<file path="config.mk">
export PLATFORM = ihp-sg13g2
export DESIGN_NAME = pipe_stage_skid
export DESIGN_NICKNAME = d
export VERILOG_FILES = /design/src/rtl/pipe_stage_skid_pkg.sv /design/src/rtl/pipe_reg_en.sv /design/src/rtl/pipe_stage_skid.sv
export SDC_FILE = /design/constraint.sdc
export NUM_CORES = 1
export LEC_CHECK = 0
export ABC_AREA = 1
export BUFFER_PORTS_ARGS = -buffer_cell sg13g2_buf_2
export CORE_MARGIN = 24
export CORE_UTILIZATION = 35
export DETAILED_ROUTE_END_ITERATION = 10
export PLACE_DENSITY = 0.68
export SYNTH_ARGS = -nofsm -noshare
export SYNTH_HDL_FRONTEND = slang
export SYNTH_SLANG_ARGS = --single-unit
export TNS_END_PERCENT = 10
</file>
<file path="constraint.sdc">
create_clock -name clk -period 3.1 [get_ports clk]
set_clock_uncertainty 0.1 [all_clocks]
set_input_delay 0.465 -clock clk [delete_from_list [all_inputs] [get_ports clk]]
set_output_delay 0.465 -clock clk [all_outputs]
set_load 0.02 [all_outputs]
</file>
<file path="src/rtl/pipe_stage_skid_pkg.sv">
// Shared pipeline definitions: occupancy codes, default widths, control-field
// layout and the skid-stage state encoding used by every pipeline register.
package pipe_stage_skid_pkg;

  localparam logic [1:0] OCC_EMPTY = 2'd0;
  localparam logic [1:0] OCC_ONE   = 2'd1;
  localparam logic [1:0] OCC_FULL  = 2'd2;

  localparam int DEF_DATA_W = 64;
  localparam int DEF_CTRL_W = 8;

  // Control payload layout, identical in every stage so fields line up.
  localparam int REGWRT_BIT = 0;
  localparam int MEMWRT_BIT = 1;
  localparam int READEN_BIT = 2;
  localparam int WBSEL_LSB  = 3;
  localparam int WRTREG_LSB = 4;

  // Bit 0 is main_valid and bit 1 is skid_valid, so the valid bits are the
  // state flops themselves and in_ready is a pure flop output.
  typedef enum logic [1:0] {
    ST_EMPTY = 2'b00,
    ST_ONE   = 2'b01,
    ST_FULL  = 2'b11
  } state_t;

endpackage

</file>
<file path="src/rtl/pipe_reg_en.sv">
// Generic payload register: async reset to zero, synchronous clear that wins
// over the load enable (used to squash control on flush).
module pipe_reg_en #(
  parameter int WIDTH = 8
) (
  input  logic             clk,
  input  logic             rst,
  input  logic             en,
  input  logic             clr,
  input  logic [WIDTH-1:0] d,
  output logic [WIDTH-1:0] q
);

  // Register update: clear has priority over load, otherwise hold.
  always_ff @(posedge clk or posedge rst) begin
    if (rst)      q <= '0;
    else if (clr) q <= '0;
    else if (en)  q <= d;
  end

endmodule

</file>
<file path="src/rtl/pipe_stage_skid.sv">
// Pipeline stage register with a one-entry skid buffer so that upstream ready
// is registered, plus a flush that turns every held entry into a bubble.
module pipe_stage_skid
  import pipe_stage_skid_pkg::*;
#(
  parameter int DATA_W    = DEF_DATA_W,
  parameter int CTRL_W    = DEF_CTRL_W,
  parameter int GATE_CTRL = 1
) (
  input  logic              clk,
  input  logic              rst,
  input  logic              flush,
  input  logic              in_valid,
  output logic              in_ready,
  input  logic [DATA_W-1:0] in_data,
  input  logic [CTRL_W-1:0] in_ctrl,
  output logic              out_valid,
  input  logic              out_ready,
  output logic [DATA_W-1:0] out_data,
  output logic [CTRL_W-1:0] out_ctrl,
  output logic [1:0]        occ
);

  state_t state, state_nxt;

  logic main_valid, skid_valid;
  logic acc, pop;
  logic main_load, skid_load, main_from_skid;

  logic [DATA_W-1:0] main_data, skid_data, main_data_d;
  logic [CTRL_W-1:0] main_ctrl, skid_ctrl, main_ctrl_d;

  assign main_valid = state[0];
  assign skid_valid = state[1];
  assign in_ready   = ~skid_valid;
  assign out_valid  = main_valid;
  assign acc        = in_valid & in_ready;
  assign pop        = main_valid & out_ready;
  assign occ        = {1'b0, main_valid} + {1'b0, skid_valid};

  // When the skid drains, the older skid entry moves into main.
  assign main_data_d = main_from_skid ? skid_data : in_data;
  assign main_ctrl_d = main_from_skid ? skid_ctrl : in_ctrl;

  // State register; the valid bits live in the state encoding.
  always_ff @(posedge clk or posedge rst) begin
    if (rst) state <= ST_EMPTY;
    else     state <= state_nxt;
  end

  // Next-state and register-load decisions; flush overrides every transfer.
  always_comb begin
    state_nxt      = state;
    main_load      = 1'b0;
    skid_load      = 1'b0;
    main_from_skid = 1'b0;
    if (flush) begin
      state_nxt = ST_EMPTY;
    end else begin
      case (state)
        ST_EMPTY: begin
          if (acc) begin
            main_load = 1'b1;
            state_nxt = ST_ONE;
          end
        end
        ST_ONE: begin
          if (acc && pop) begin
            main_load = 1'b1;
          end else if (acc) begin
            skid_load = 1'b1;
            state_nxt = ST_FULL;
          end else if (pop) begin
            state_nxt = ST_EMPTY;
          end
        end
        ST_FULL: begin
          if (pop) begin
            main_load      = 1'b1;
            main_from_skid = 1'b1;
            state_nxt      = ST_ONE;
          end
        end
        default: state_nxt = ST_EMPTY;
      endcase
    end
  end

  pipe_reg_en #(.WIDTH(DATA_W)) u_main_data (
    .clk(clk), .rst(rst), .en(main_load), .clr(1'b0),
    .d(main_data_d), .q(main_data)
  );

  pipe_reg_en #(.WIDTH(CTRL_W)) u_main_ctrl (
    .clk(clk), .rst(rst), .en(main_load), .clr(flush),
    .d(main_ctrl_d), .q(main_ctrl)
  );

  pipe_reg_en #(.WIDTH(DATA_W)) u_skid_data (
    .clk(clk), .rst(rst), .en(skid_load), .clr(1'b0),
    .d(in_data), .q(skid_data)
  );

  pipe_reg_en #(.WIDTH(CTRL_W)) u_skid_ctrl (
    .clk(clk), .rst(rst), .en(skid_load), .clr(flush),
    .d(in_ctrl), .q(skid_ctrl)
  );

  assign out_data = main_data;

  // An idle stage can hold stale control; gating keeps it from looking live.
  generate
    if (GATE_CTRL != 0) begin : g_gate
      assign out_ctrl = main_ctrl & {CTRL_W{main_valid}};
    end else begin : g_nogate
      assign out_ctrl = main_ctrl;
    end
  endgenerate

  a_no_orphan_skid : assert property (@(posedge clk) disable iff (rst)
    !(skid_valid && !main_valid));

  a_occ_legal : assert property (@(posedge clk) disable iff (rst)
    occ != 2'd3);

  a_stall_stable : assert property (@(posedge clk) disable iff (rst)
    (out_valid && !out_ready && !flush) |=>
      (out_valid && $stable(out_data) && $stable(out_ctrl)));

endmodule

</file>
# Word level (Yosys, flattened, before mapping)
# Index checks and enable logic that the tools add are counted.
# totals
output_inout_bits	76
mem_count	0
romBits	0
ramBits	0
elab_cells	44
inputBits	77
register_bits	146
latch_bits	0
# op_classes
magnitude_cmp	0
multipliers	0
bitwise_logic	4
n_div	0
reduce_logical	5
n_addsub	1
n_mux	23
n_eq_ne	6
shift	0
# op_table
op	count
64-bit two-way mux	1
8-bit two-way mux	5
2-bit two-way mux	6
1-bit two-way mux	9
3-bit != test (second input constant)	3
8-bit AND	1
2-bit case mux with 3 select lines	1
4-bit != test (second input constant)	1
4-bit AND reduction	1
2-bit nonzero test	2
1-bit case mux with 3 select lines	1
1-bit by 1-bit adder with 2-bit output	1
1-bit AND	2
2-bit by 1-bit == test with 1-bit output (second input constant)	1
2-bit == test (second input constant)	1
2-bit zero test	1
1-bit logical AND	1
1-bit NOT	1

# Depth between registers and ports, before layout
# Gate-level depths: netlist of run 1.
# depth
word_depth	8
mapped_depth	9
ltp_nobuf	7

# By module
# A second synthesis of run 1 with hierarchy kept.
# hier_totals
cells_unflattened	914
area_unflattened_um2	13927.3
# by_module_without_submodules
mod	area_each_um2	cells_per_inst	instances	seq_area_each_um2
pipe_reg_en at u_main_data ...	5064.0	279	2	3135.3
pipe_stage_skid	2547.4	284	1	98.0
pipe_reg_en at u_main_ctrl ...	626.0	36	2	391.9

# Worst setup path after synthesis of run 1
# Ideal clock, no wire load.
# synth_timing
path_type	in2reg
start	in flush
end	reg u_main_ctrl.q[0]
path_buffers	3
arrival_ps	995
required_time_ps	2880
setup_ps	120
path_slack_ps	1885
cell_stages	9
cell_sequence	buf_8 -> nor2_1 -> nand2_2 -> buf_8 -> buf_8 -> nand2_1 -> nand2_1 -> nand2_1 -> nand2_1
# synth_between
elab_chain_cells	4
elab_cells_between_ends	6
classes_between	5 x mux; 1 x reduce/logical
# synth_rtl
item	line	source
from (decl)	pipe_stage_skid.sv:12	input logic flush,
1-bit two-way mux	pipe_stage_skid.sv:57	if (flush) begin
8-bit two-way mux	pipe_stage_skid.sv:43	assign main_ctrl_d = main_from_skid ? skid_ctrl : in_ctrl;
8-bit two-way mux	pipe_reg_en.sv:18	else if (en) q <= d;
8-bit two-way mux	pipe_reg_en.sv:17	else if (clr) q <= '0;
to (signal assigned)	pipe_reg_en.sv:16	if (rst) q <= '0;
to (signal assigned)	pipe_reg_en.sv:17	
to (signal assigned)	pipe_reg_en.sv:18	
to (decl)	pipe_reg_en.sv:11	output logic [WIDTH-1:0] q
# Several ways; a longest one is shown, not always the timed one. The select of a mux whose other input is x is not followed.
# A chain may end at the register's enable or synchronous reset.

# Worst setup path in the final report of run 1
# layout_timing
start	reg state[0]
end	out out_ctrl[3]
# layout_between
elab_chain_cells	1
# layout_rtl
item	line	source
from (decl)	pipe_stage_skid.sv:24	state_t state, state_nxt;
from (signal assigned)	pipe_stage_skid.sv:48	else state <= state_nxt;
8-bit AND	pipe_stage_skid.sv:114	assign out_ctrl = main_ctrl & {CTRL_W{main_valid}};
to (decl)	pipe_stage_skid.sv:20	output logic [CTRL_W-1:0] out_ctrl,
# Every way passes these cells.

==> results.toml, run 1 <==
[synth]
syn-cell-area_mm2 = 0.0134
synth_cells = 903
synth_fp_nets = 980
yosysSeqAreaShare = 0.534
synth-seq-cells = 146
synth_cell_types = 17
netlist.top_cell.by_area = "dfrbpq_1"
synth-warning-count = 1
post_synth.cell_area_avg_um2 = 14.8
synth_area_leaders = "dfrbpq_1 (53%), nand2_1 (28%), buf_8 (6.2%), o21ai_1 (4.3%), inv_1 (3.2%)"
synth_top_area_frac = 0.534

[outcome]
status = "finished with violations"
failed_checks = "fanout limit"

[sta]
fmax_mhz = 602
slew_headroom = 0.898
worstMarginPinSlew_ns = 0.257
slew_viol_final = 0
tns_ns = 0
finalHoldViolations = 0
drv_fanout = 1
grt_setup_unrepaired = "no"
fin_crit_ns = 1.66
setup_violations = 0
min_period_over_period = 0.536

[global_routing]
grt-ovfl-total = 0
grt_max_degree = 17
grt_use_total = 0.0621
antenna_found_initial = 0
grt_first_pass_wirelength_um = 42400
grt_pass1_vias = 6379

[placed_design]
place_congestion = 0.494
place_inst = 1099
portBuffers = 152
place_hpwl_um = 21700

[setup_path]
worstSetupPathType = "flip-flop to output pin"
reg2reg_to = "u_main_data.q[55]$_DFFE_PP0P_"
crit_fanout = 7
required_ns = 2.53
critPathArrivalTime_ns = 1.10
start_kind = "flip-flop"
rr_worst_depth = 9
crit_path_end_kind = "output pin"
timing.rr.start = "state[1]$_DFFE_PP0P_"
reg2reg_slack_ns = 1.45

[hold_path]
holdCritPathClass = "input port to flip-flop"
hold_start = "in_data[41]"
whs_endpoint = "u_skid_data.q[41]$_DFFE_PP0P_"
holdPathStages = 3

[drt]
drcViolationCount = 0
vias_per_cell = 5.15
first_pass_iters = 4
drt_iter0_drc = 210
wire_per_inst_um = 23.8
drtAntennaViolNets = 0
via_count = 5983
drt_wl_total_um = 27600

[final_layout]
syn2layout_area_growth_pct = 19.5
multi_input_area_mm2 = 0.00474
ff_latch_area_mm2 = 0.00715
layout-drive-gt1-share = 0.182
diodes = 0
final_cell_mix = "nand2_1 (520), buf_2 (152), dfrbpq_1 (146)"
layout_commonest_cell = "nand2_1"
final_util = 0.425
fin_nets = 1227
final_cells = 1162
fillers = 2392

[floorplan]
initial_core_util = 0.355
core_mm2 = 0.0377
fp.dieH_um = 244
nWellTaps = 0
io_pins = 153
die_area_mm2 = 0.0593
num_rows = 51
die_x_um = 244

[clock_tree]
clkSlewWorstSetupHoldPaths_ns = 0.03
postCtsSetupBuffers = 0
cts_buffers = 49
cts.sinks = 146
postCtsHoldBufs = 0
insertion_delay_ns = 0.37
cts_resized = 0
cts_max_path_buffers = 3
htree_num_levels = 5
cts_root_buf = "buf_8"
cts_tree = "done"

[power_and_ir_drop]
p_leak_nw = 1440
ir_drop_uv = 7710
fin_total_pwr_w = 0.00631
p_per_area_mw_per_mm2 = 395

[run]
cap_violations = 0
worst max-delay path, cell delays in order, from the launching register on:
cell	delay, ns
dfrbpq_1	0.26
buf_1	0.20
nand2_1	0.09
inv_1	0.07
buf_2	0.11
layout make-up:
type | instances | area share
clock buffer | 49 | 0.0940
clock inverter | 14 | 0.00476
inverter | 82 | 0.0288
multi-input combinational | 625 | 0.296
sequential | 146 | 0.447
timing repair buffer | 246 | 0.129
report_power, final:
group / switching (W) / internal [W]
Combinational: 0.000420 / 0.000290
Sequential: 0.000163 / 0.00323
Clock: 0.000669 / 0.00154
Total: 0.00125 / 0.00506
metal layers:
metal	track usage	wire length, µm	up-vias
Metal1	-	-	3329
Metal2	0.151	14800	2605
Metal3	0.102	12500	49
Metal4	0	312	0
Metal5	0	0	-
state kept, by name (all words and copies together), names as in the netlist:
| register | count |
|---|---|
| state | 2 |
| u_main_ctrl.q | 8 |
| u_main_data.q | 64 |
| u_skid_ctrl.q | 8 |
| u_skid_data.q | 64 |
metrics by stage:
| step | hold WS (ns) | instance area [µm²] | setup WS, ns |
|---|---|---|---|
| 2_1_floorplan | 0.167 | 13400 | 1.06 |
| 3_3_place_gp | 0.177 | 14400 | 1.19 |
| 3_5_place_dp | 0.181 | 14400 | 1.12 |
| 4_1_cts | 0.156 | 16000 | 1.37 |
| 5_1_grt | 0.151 | 16000 | 1.23 |
| 6_report | 0.177 | 16000 | 1.44 |
cell usage after synthesis:
| cell type | number |
|---|---|
| nand3_1 | 18 |
| dfrbpq_1 | 146 |
| nand2b_1 | 2 |
| buf_4 | 13 |
| nor2_1 | 3 |
| inv_2 | 1 |
| nand2_1 | 520 |
| buf_2 | 2 |
| buf_8 | 35 |
| xnor2_1 | 1 |
| inv_1 | 79 |
| inv_4 | 2 |
| o21ai_1 | 64 |
| nor2_2 | 1 |
| nor2b_1 | 8 |
| a21oi_1 | 2 |
| nand2_2 | 6 |
worst max path at each step:
| stage | start | to | slack, ns | cells after the start |
|---|---|---|---|---|
| after floorplan | rst | state[0]$_DFFE_PP0P_ | 1.06 | 1 |
| after global placement | flush | u_main_data.q[9]$_DFFE_PP0P_ | 1.19 | 11 |
| after detailed placement | flush | u_main_data.q[4]$_DFFE_PP0P_ | 1.12 | 11 |
| after CTS | state[0]$_DFFE_PP0P_ | out_ctrl[4] | 1.37 | 4 |
| after global routing | state[0]$_DFFE_PP0P_ | u_main_data.q[55]$_DFFE_PP0P_ | 1.23 | 9 |
| final | state[0]$_DFFE_PP0P_ | out_ctrl[3] | 1.44 | 4 |
logic make-up (layout without fill, tap and decap cells):
| family | after synthesis | count (layout) | share of synthesized area |
|---|---|---|---|
| and+or+nand+nor | 558 | 558 | 0.308 |
| DFF | 146 | 146 | 0.534 |
| buffers and inverters | 132 | 391 | 0.111 |
| AOI/OAI and AO/OA | 66 | 66 | 0.0447 |
| xor gates and xnor gates | 1 | 1 | 0.00108 |
(Power assumes the default switching activity.)
==> inputs of run 2 (changes only) <==
Clock period 3.1 ns to 1.42 ns, I/O delays scaled along.
==> run 2 against run 1 <==
  * Non-clock buffer count grew 99
  * Count of clock-buffer cells in the layout is the same
  * Worst hold slack lost 0.16 ns
  * The flow still finishes with violations (fanout limit)
  * Critical path depth grew 7
  * Sequential cell count is the same
  * Cell count grew 8.5%
  * Critical endpoint is now u_main_data.q[0]$_DFFE_PP0P_
==> results.toml, run 2 (same netlist as run 1, synthesis figures left out) <==
[outcome]
status = "finished with violations"
failed_checks = "fanout limit"

[global_routing]
grt-ovfl-total = 0
antenna_found_initial = 0
grt_pass1_vias = 6775
grt_max_degree = 17
grt_first_pass_wirelength_um = 45400
grt_use_total = 0.0663

[floorplan]
io_pins = 153
initial_core_util = 0.355
nWellTaps = 0
num_rows = 51
die_area_mm2 = 0.0593
core_mm2 = 0.0377
fp.dieH_um = 244
die_x_um = 244

[setup_path]
cp.depth = 11
critical-path-slowest-cell = "dlygate4sd3_1"
crit_fanout = 8
critPathArrivalTime_ns = 1.50
crit_top_cell = "nand2_1"
rr_worst_depth = 8
max_stage_delay_ns = 0.37
worstSetupPathType = "input port to flip-flop"
crit_path_end_kind = "flip-flop"
required_ns = 1.57
start_kind = "input port"
path_buf_inv = 5
crit_family = "buffers and inverters"
path_cells = "dlygate4sd3_1 > buf_2 > inv_1 > nand2_1 > nor2_1 > buf_2 > buf_1 > nand2_1 > nand2_1 > nand2_1 > nand2_1"

[clock_tree]
htree_num_levels = 5
cts_tree = "done"
cts_buffers = 49
clkSlewWorstSetupHoldPaths_ns = 0.03
cts_max_path_buffers = 3
cts.sinks = 146
cts_root_buf = "buf_8"
insertion_delay_ns = 0.37

[drt]
first_pass_iters = 4
metal2_length_um = 16200
wire_per_inst_um = 23.3
wl_metal3_um = 12600
drtAntennaViolNets = 0
via_count = 6551
vias_per_cell = 5.20
metal4_length_um = 542
drt_iter0_drc = 360
drcViolationCount = 0
drt_wl_total_um = 29300

[sta]
slew_headroom = 0.897
worst_slack_ns = 0.0669
tns_ns = 0
grt_setup_unrepaired = "yes"
setup_violations = 0
finalHoldViolations = 0
slew_viol_final = 0
fmax_mhz = 739
min_period_over_period = 0.953
worstMarginPinSlew_ns = 0.258
fin_crit_ns = 1.35
drv_fanout = 1

[placed_design]
place_area_mm2 = 0.0148
place_congestion = 0.495
portBuffers = 152
place_hpwl_um = 22000
place_ws_ns = 0.0662

[final_layout]
final_cell_mix = "nand2_1 (520), buf_2 (168), dfrbpq_1 (145)"
layout_commonest_cell = "nand2_1"
top_regs = "u_main_data.q x64, u_skid_data.q x64"
fin_area_mm2 = 0.0176
diodes = 0
layout-drive-gt1-share = 0.192
syn2layout_area_growth_pct = 31.2
fin_nets = 1326

[power_and_ir_drop]
p_per_area_mw_per_mm2 = 797
p_leak_nw = 1380
ir_drop_uv = 63400

[run]
cap_violations = 0

[hold_path]
holdCritPathClass = "input port to flip-flop"
holdPathStages = 4
-- run 2: cell count changes in the layout (fill, tap and decap cells not counted), moves of 3 or more --
| cell | delta |
|---|---|
| buf_4 | +7 |
| dlygate4sd3_1 | +73 |
| buf_1 | -3 |
| buf_8 | +6 |
| buf_2 | +16 |
-- run 2: routing by layer --
| layer | global-route usage | vias up | part of all wire |
|---|---|---|---|
| Metal2 | 0.169 | 2883 | 0.55 |
| Metal5 | 0 | - | 0 |
| Metal4 | 0 | 0 | 0.018 |
| Metal1 | - | 3554 | - |
| Metal3 | 0.103 | 114 | 0.43 |
-- run 2: what timing repair did --
item                       4_1_cts  5_1_grt
setup endpoints to repair        8       32
setup buffers                    0        0
hold buffers                    73        0
gates resized for setup          2        2
hold endpoints to repair       132        0
-- run 2: final timing paths --
path,start,to,slack (ns)
setup reg to reg,state[1]$_DFFE_PP0P_,u_main_data.q[0]$_DFFE_PP0P_,0.13
min in group asynchronous,rst,u_main_ctrl.q[1]$_DFFE_PP0P_,0.14
hold / removal,in_ctrl[4],u_skid_ctrl.q[4]$_DFFE_PP0P_,0.02
max in group asynchronous,rst,u_main_data.q[46]$_DFFE_PP0P_,0.74
setup / recovery,flush,u_main_data.q[0]$_DFFE_PP0P_,0.07
hold reg to reg,u_skid_data.q[40]$_DFFE_PP0P_,u_skid_data.q[40]$_DFFE_PP0P_,0.19
-- run 2: cell type report --
| class | instances | area, µm² |
|---|---|---|
| Multi-Input combinational cell | 625 | 4740 |
| Fill cell | 2255 | 20100 |
| Sequential cell | 146 | 7150 |
| Timing Repair Buffer | 345 | 3620 |
| Clock buffer | 49 | 1500 |
| Inverter | 82 | 464 |
| Clock inverter | 14 | 76.2 |
-- run 2: power by group --
part	total [W]	internal [W]	switching [W]
sequential	0.00741	0.00705	0.000367
combinational	0.00173	0.000775	0.000955
clock	0.00485	0.00337	0.00148
total	0.0140	0.0112	0.00280
-- run 2: metrics by stage --
step / cells / hold WS (ns) / util / total power (W)
floorplan: 903 / 0.167 / - / 0.00837
global placement: 1125 / 0.177 / 0.392 / 0.00900
detailed placement: 1125 / 0.182 / 0.392 / 0.00906
CTS: 1261 / 0.00149 / 0.466 / 0.0141
global route: 1261 / 0.00170 / 0.466 / 0.0146
finish: 1261 / 0.0182 / 0.466 / 0.0140
-- run 2: worst min-delay path, delay by kind of cell --
family                 cells  cell delay, ns
buffers and inverters      1            0.06
AND/OR/NAND/NOR            3            0.18
==> inputs of run 3 (changes only) <==
Settings changed: ABC_AREA 1 to unset, PLACE_DENSITY 0.68 to 0.69.
==> run 3 against run 2 <==
  * The flow still finishes with violations (fanout limit)
  * Sequential share of layout area is 2.8 points higher
  * Die area down 8.4%
  * Non-clock buffer count shrank 44
  * Largest cell class unchanged
  * Sequential cell count is the same
  * Via count decreased by 31%
  * Cell count decreased by 38%
  * Fmax decreased by 3.3%
==> results.toml, run 3 <==
[sta]
worst_slack_ns = 0.0214
worstMarginPinSlew_ns = 0.231
drv_fanout = 1
slew_headroom = 0.908
slew_viol_final = 0
fmax_mhz = 715
finalHoldViolations = 0
grt_setup_unrepaired = "yes"
fin_crit_ns = 1.40
setup_violations = 0
min_period_over_period = 0.985
tns_ns = 0

[global_routing]
antenna_found_initial = 0
grt_first_pass_wirelength_um = 37600
grt_max_degree = 17
grt-ovfl-total = 0
grt_use_total = 0.0610
grt_pass1_vias = 5216

[floorplan]
die_x_um = 233
io_pins = 153
initial_core_util = 0.358
nWellTaps = 0
num_rows = 48
fp.dieH_um = 233
die_area_mm2 = 0.0544
core_mm2 = 0.0335

[final_layout]
diodes = 0
top_regs = "u_main_data.q x64, u_skid_data.q x64"
final_cell_mix = "mux2_1 (192), buf_2 (172), dfrbpq_1 (146)"
fin_area_mm2 = 0.0164
fin_nets = 849
layout-drive-gt1-share = 0.311
layout_commonest_cell = "mux2_1"
syn2layout_area_growth_pct = 36.9

[setup_path]
reg2reg_slack_ns = 0.08
required_ns = 1.57
path_cells = "dlygate4sd3_1 > buf_2 > nand2b_2 > or3_1 > buf_8 > buf_2 > mux2_1 > mux2_1"
start_kind = "input port"
critical-path-slowest-cell = "dlygate4sd3_1"
timing.rr.start = "state[1]$_DFFE_PP0P_"
max_stage_delay_ns = 0.36
crit_path_end_kind = "flip-flop"
worstSetupPathType = "input port to flip-flop"
critPathArrivalTime_ns = 1.55
path_buf_inv = 4
crit_fanout = 8
rr_worst_depth = 6
cp.depth = 8
reg2reg_to = "u_main_data.q[59]$_DFFE_PP0P_"
crit_family = "buffers and inverters"

[synth]
synth_comb_area_leader = "multiplexers"
yosysMostFrequentCell = "mux2_1"
netlist.top_cell.by_area = "dfrbpq_1"
synth_fp_nets = 528
synth_simple_gate_area_frac = 0.0532
synth_compound_gate_area_share = 0.00756
syn-cell-area_mm2 = 0.0120
synth_area_leaders = "dfrbpq_1 (60%), mux2_1 (29%), buf_8 (3.9%), nand3_1 (1.2%), nand2_1 (0.97%)"
synth-warning-count = 1
synth_common_cells = "mux2_1 (192), dfrbpq_1 (146), buf_8 (20)"
synth_ff_type = "dfrbpq_1"
synth_top_area_frac = 0.596
synth-seq-cells = 146
synthXorXnorAreaFrac = 0.00121
yosysSeqAreaShare = 0.596
muxShareOfSynthArea = 0.290
synth_cells = 451
synth_cell_types = 24
post_synth.cell_area_avg_um2 = 26.6

[placed_design]
place_hpwl_um = 18700
place_congestion = 0.543
place_ws_ns = -0.0128
place_area_mm2 = 0.0136
portBuffers = 152

[clock_tree]
postCtsSetupBuffers = 0
cts_tree = "done"
cts_buffers = 49
cts.sinks = 146
htree_num_levels = 5
cts_max_path_buffers = 3
cts_root_buf = "buf_8"
clkSlewWorstSetupHoldPaths_ns = 0.03
insertion_delay_ns = 0.37

[drt]
drcViolationCount = 0
first_pass_iters = 4
drtAntennaViolNets = 0
wire_per_inst_um = 32.0
vias_per_cell = 5.80
via_count = 4546
drt_wl_total_um = 25100
drt_iter0_drc = 182

[hold_path]
holdPathStages = 4
whs_endpoint = "state[1]$_DFFE_PP0P_"
holdCritPathClass = "input port to flip-flop"
hold_start = "in_valid"

[power_and_ir_drop]
p_per_area_mw_per_mm2 = 800
p_leak_nw = 1230
ir_drop_uv = 7950

[outcome]
failed_checks = "fanout limit"
status = "finished with violations"

[run]
cap_violations = 0
## run 3: cell count changes after synthesis, sizes merged, moves of 6 or more
cell / delta
buf: -19
nand2b: +8
nor2b: -6
nand2: -510
nand3b: +8
o21ai: -63
inv: -79
and2: +9
mux2: +192
a21oi: +7
## run 3: logic make-up (layout without fill, tap and decap cells)
logic type | after synthesis | in the layout
mux | 192 | 192
flops | 146 | 146
simple gates | 68 | 68
buf+inv | 34 | 367
compound gates | 10 | 10
xor+xnor | 1 | 1
## run 3: worst max path at each step
stage,end,startpoint
global placement,u_main_data.q[46]$_DFFE_PP0P_,in_valid
floorplan,u_main_data.q[10]$_DFFE_PP0P_,state[0]$_DFFE_PP0P_
finish,u_main_data.q[42]$_DFFE_PP0P_,flush
global route,u_main_ctrl.q[0]$_DFFE_PP0P_,flush
detailed placement,u_main_data.q[42]$_DFFE_PP0P_,out_ready
CTS,out_ctrl[1],state[0]$_DFFE_PP0P_
## run 3: metrics by stage
stage | hold slack (ns) | utilization | power, W | std cells
final | 0.0872 | 0.490 | 0.0131 | 784
after global routing | 0.0989 | 0.490 | 0.0136 | 784
after CTS | 0.0406 | 0.489 | 0.0132 | 784
after detailed placement | 0.196 | 0.405 | 0.00822 | 646
after global placement | 0.189 | 0.405 | 0.00816 | 646
after floorplan | 0.172 | - | 0.00763 | 451
## run 3: where the power goes
part | internal (W) | switching (W)
combinational | 0.000835 | 0.000611
clock | 0.00337 | 0.00147
sequential | 0.00657 | 0.000279
total | 0.0108 | 0.00236
## run 3: tightest hold or removal path, delay by kind of cell
kind / cells / cell delay (ns)
buffers and inverters: 2 / 0.15
AND/OR/NAND/NOR: 2 / 0.12
## run 3: final cells by class
| class | count | area [µm²] |
|---|---|---|
| fillers | 1791 | 17100 |
| clock inverters | 14 | 76.2 |
| flip-flops and latches | 146 | 7150 |
| clock buffers | 49 | 1500 |
| multi-input cells | 271 | 4250 |
| repair buffers | 301 | 3420 |
| inverters | 3 | 23.6 |
## run 3: per-layer routing
layer	routed length [µm]	GRT usage	up-vias	part of all wire
Metal1	-	-	2385	-
Metal2	13600	0.147	2100	0.54
Metal3	11200	0.101	59	0.45
Metal4	286	0.000480	2	0.011
Metal5	8	0	-	0.00032
## run 3: what timing repair did
| action | 4_1_cts | 5_1_grt |
|---|---|---|
| resized for setup | 2 | 5 |
| hold buffers | 75 | 0 |
| pin swaps | 0 | 0 |
| endpoints found under the hold margin | 83 | 0 |
| setup endpoints to repair | 14 | 87 |
| cloned | 0 | 0 |
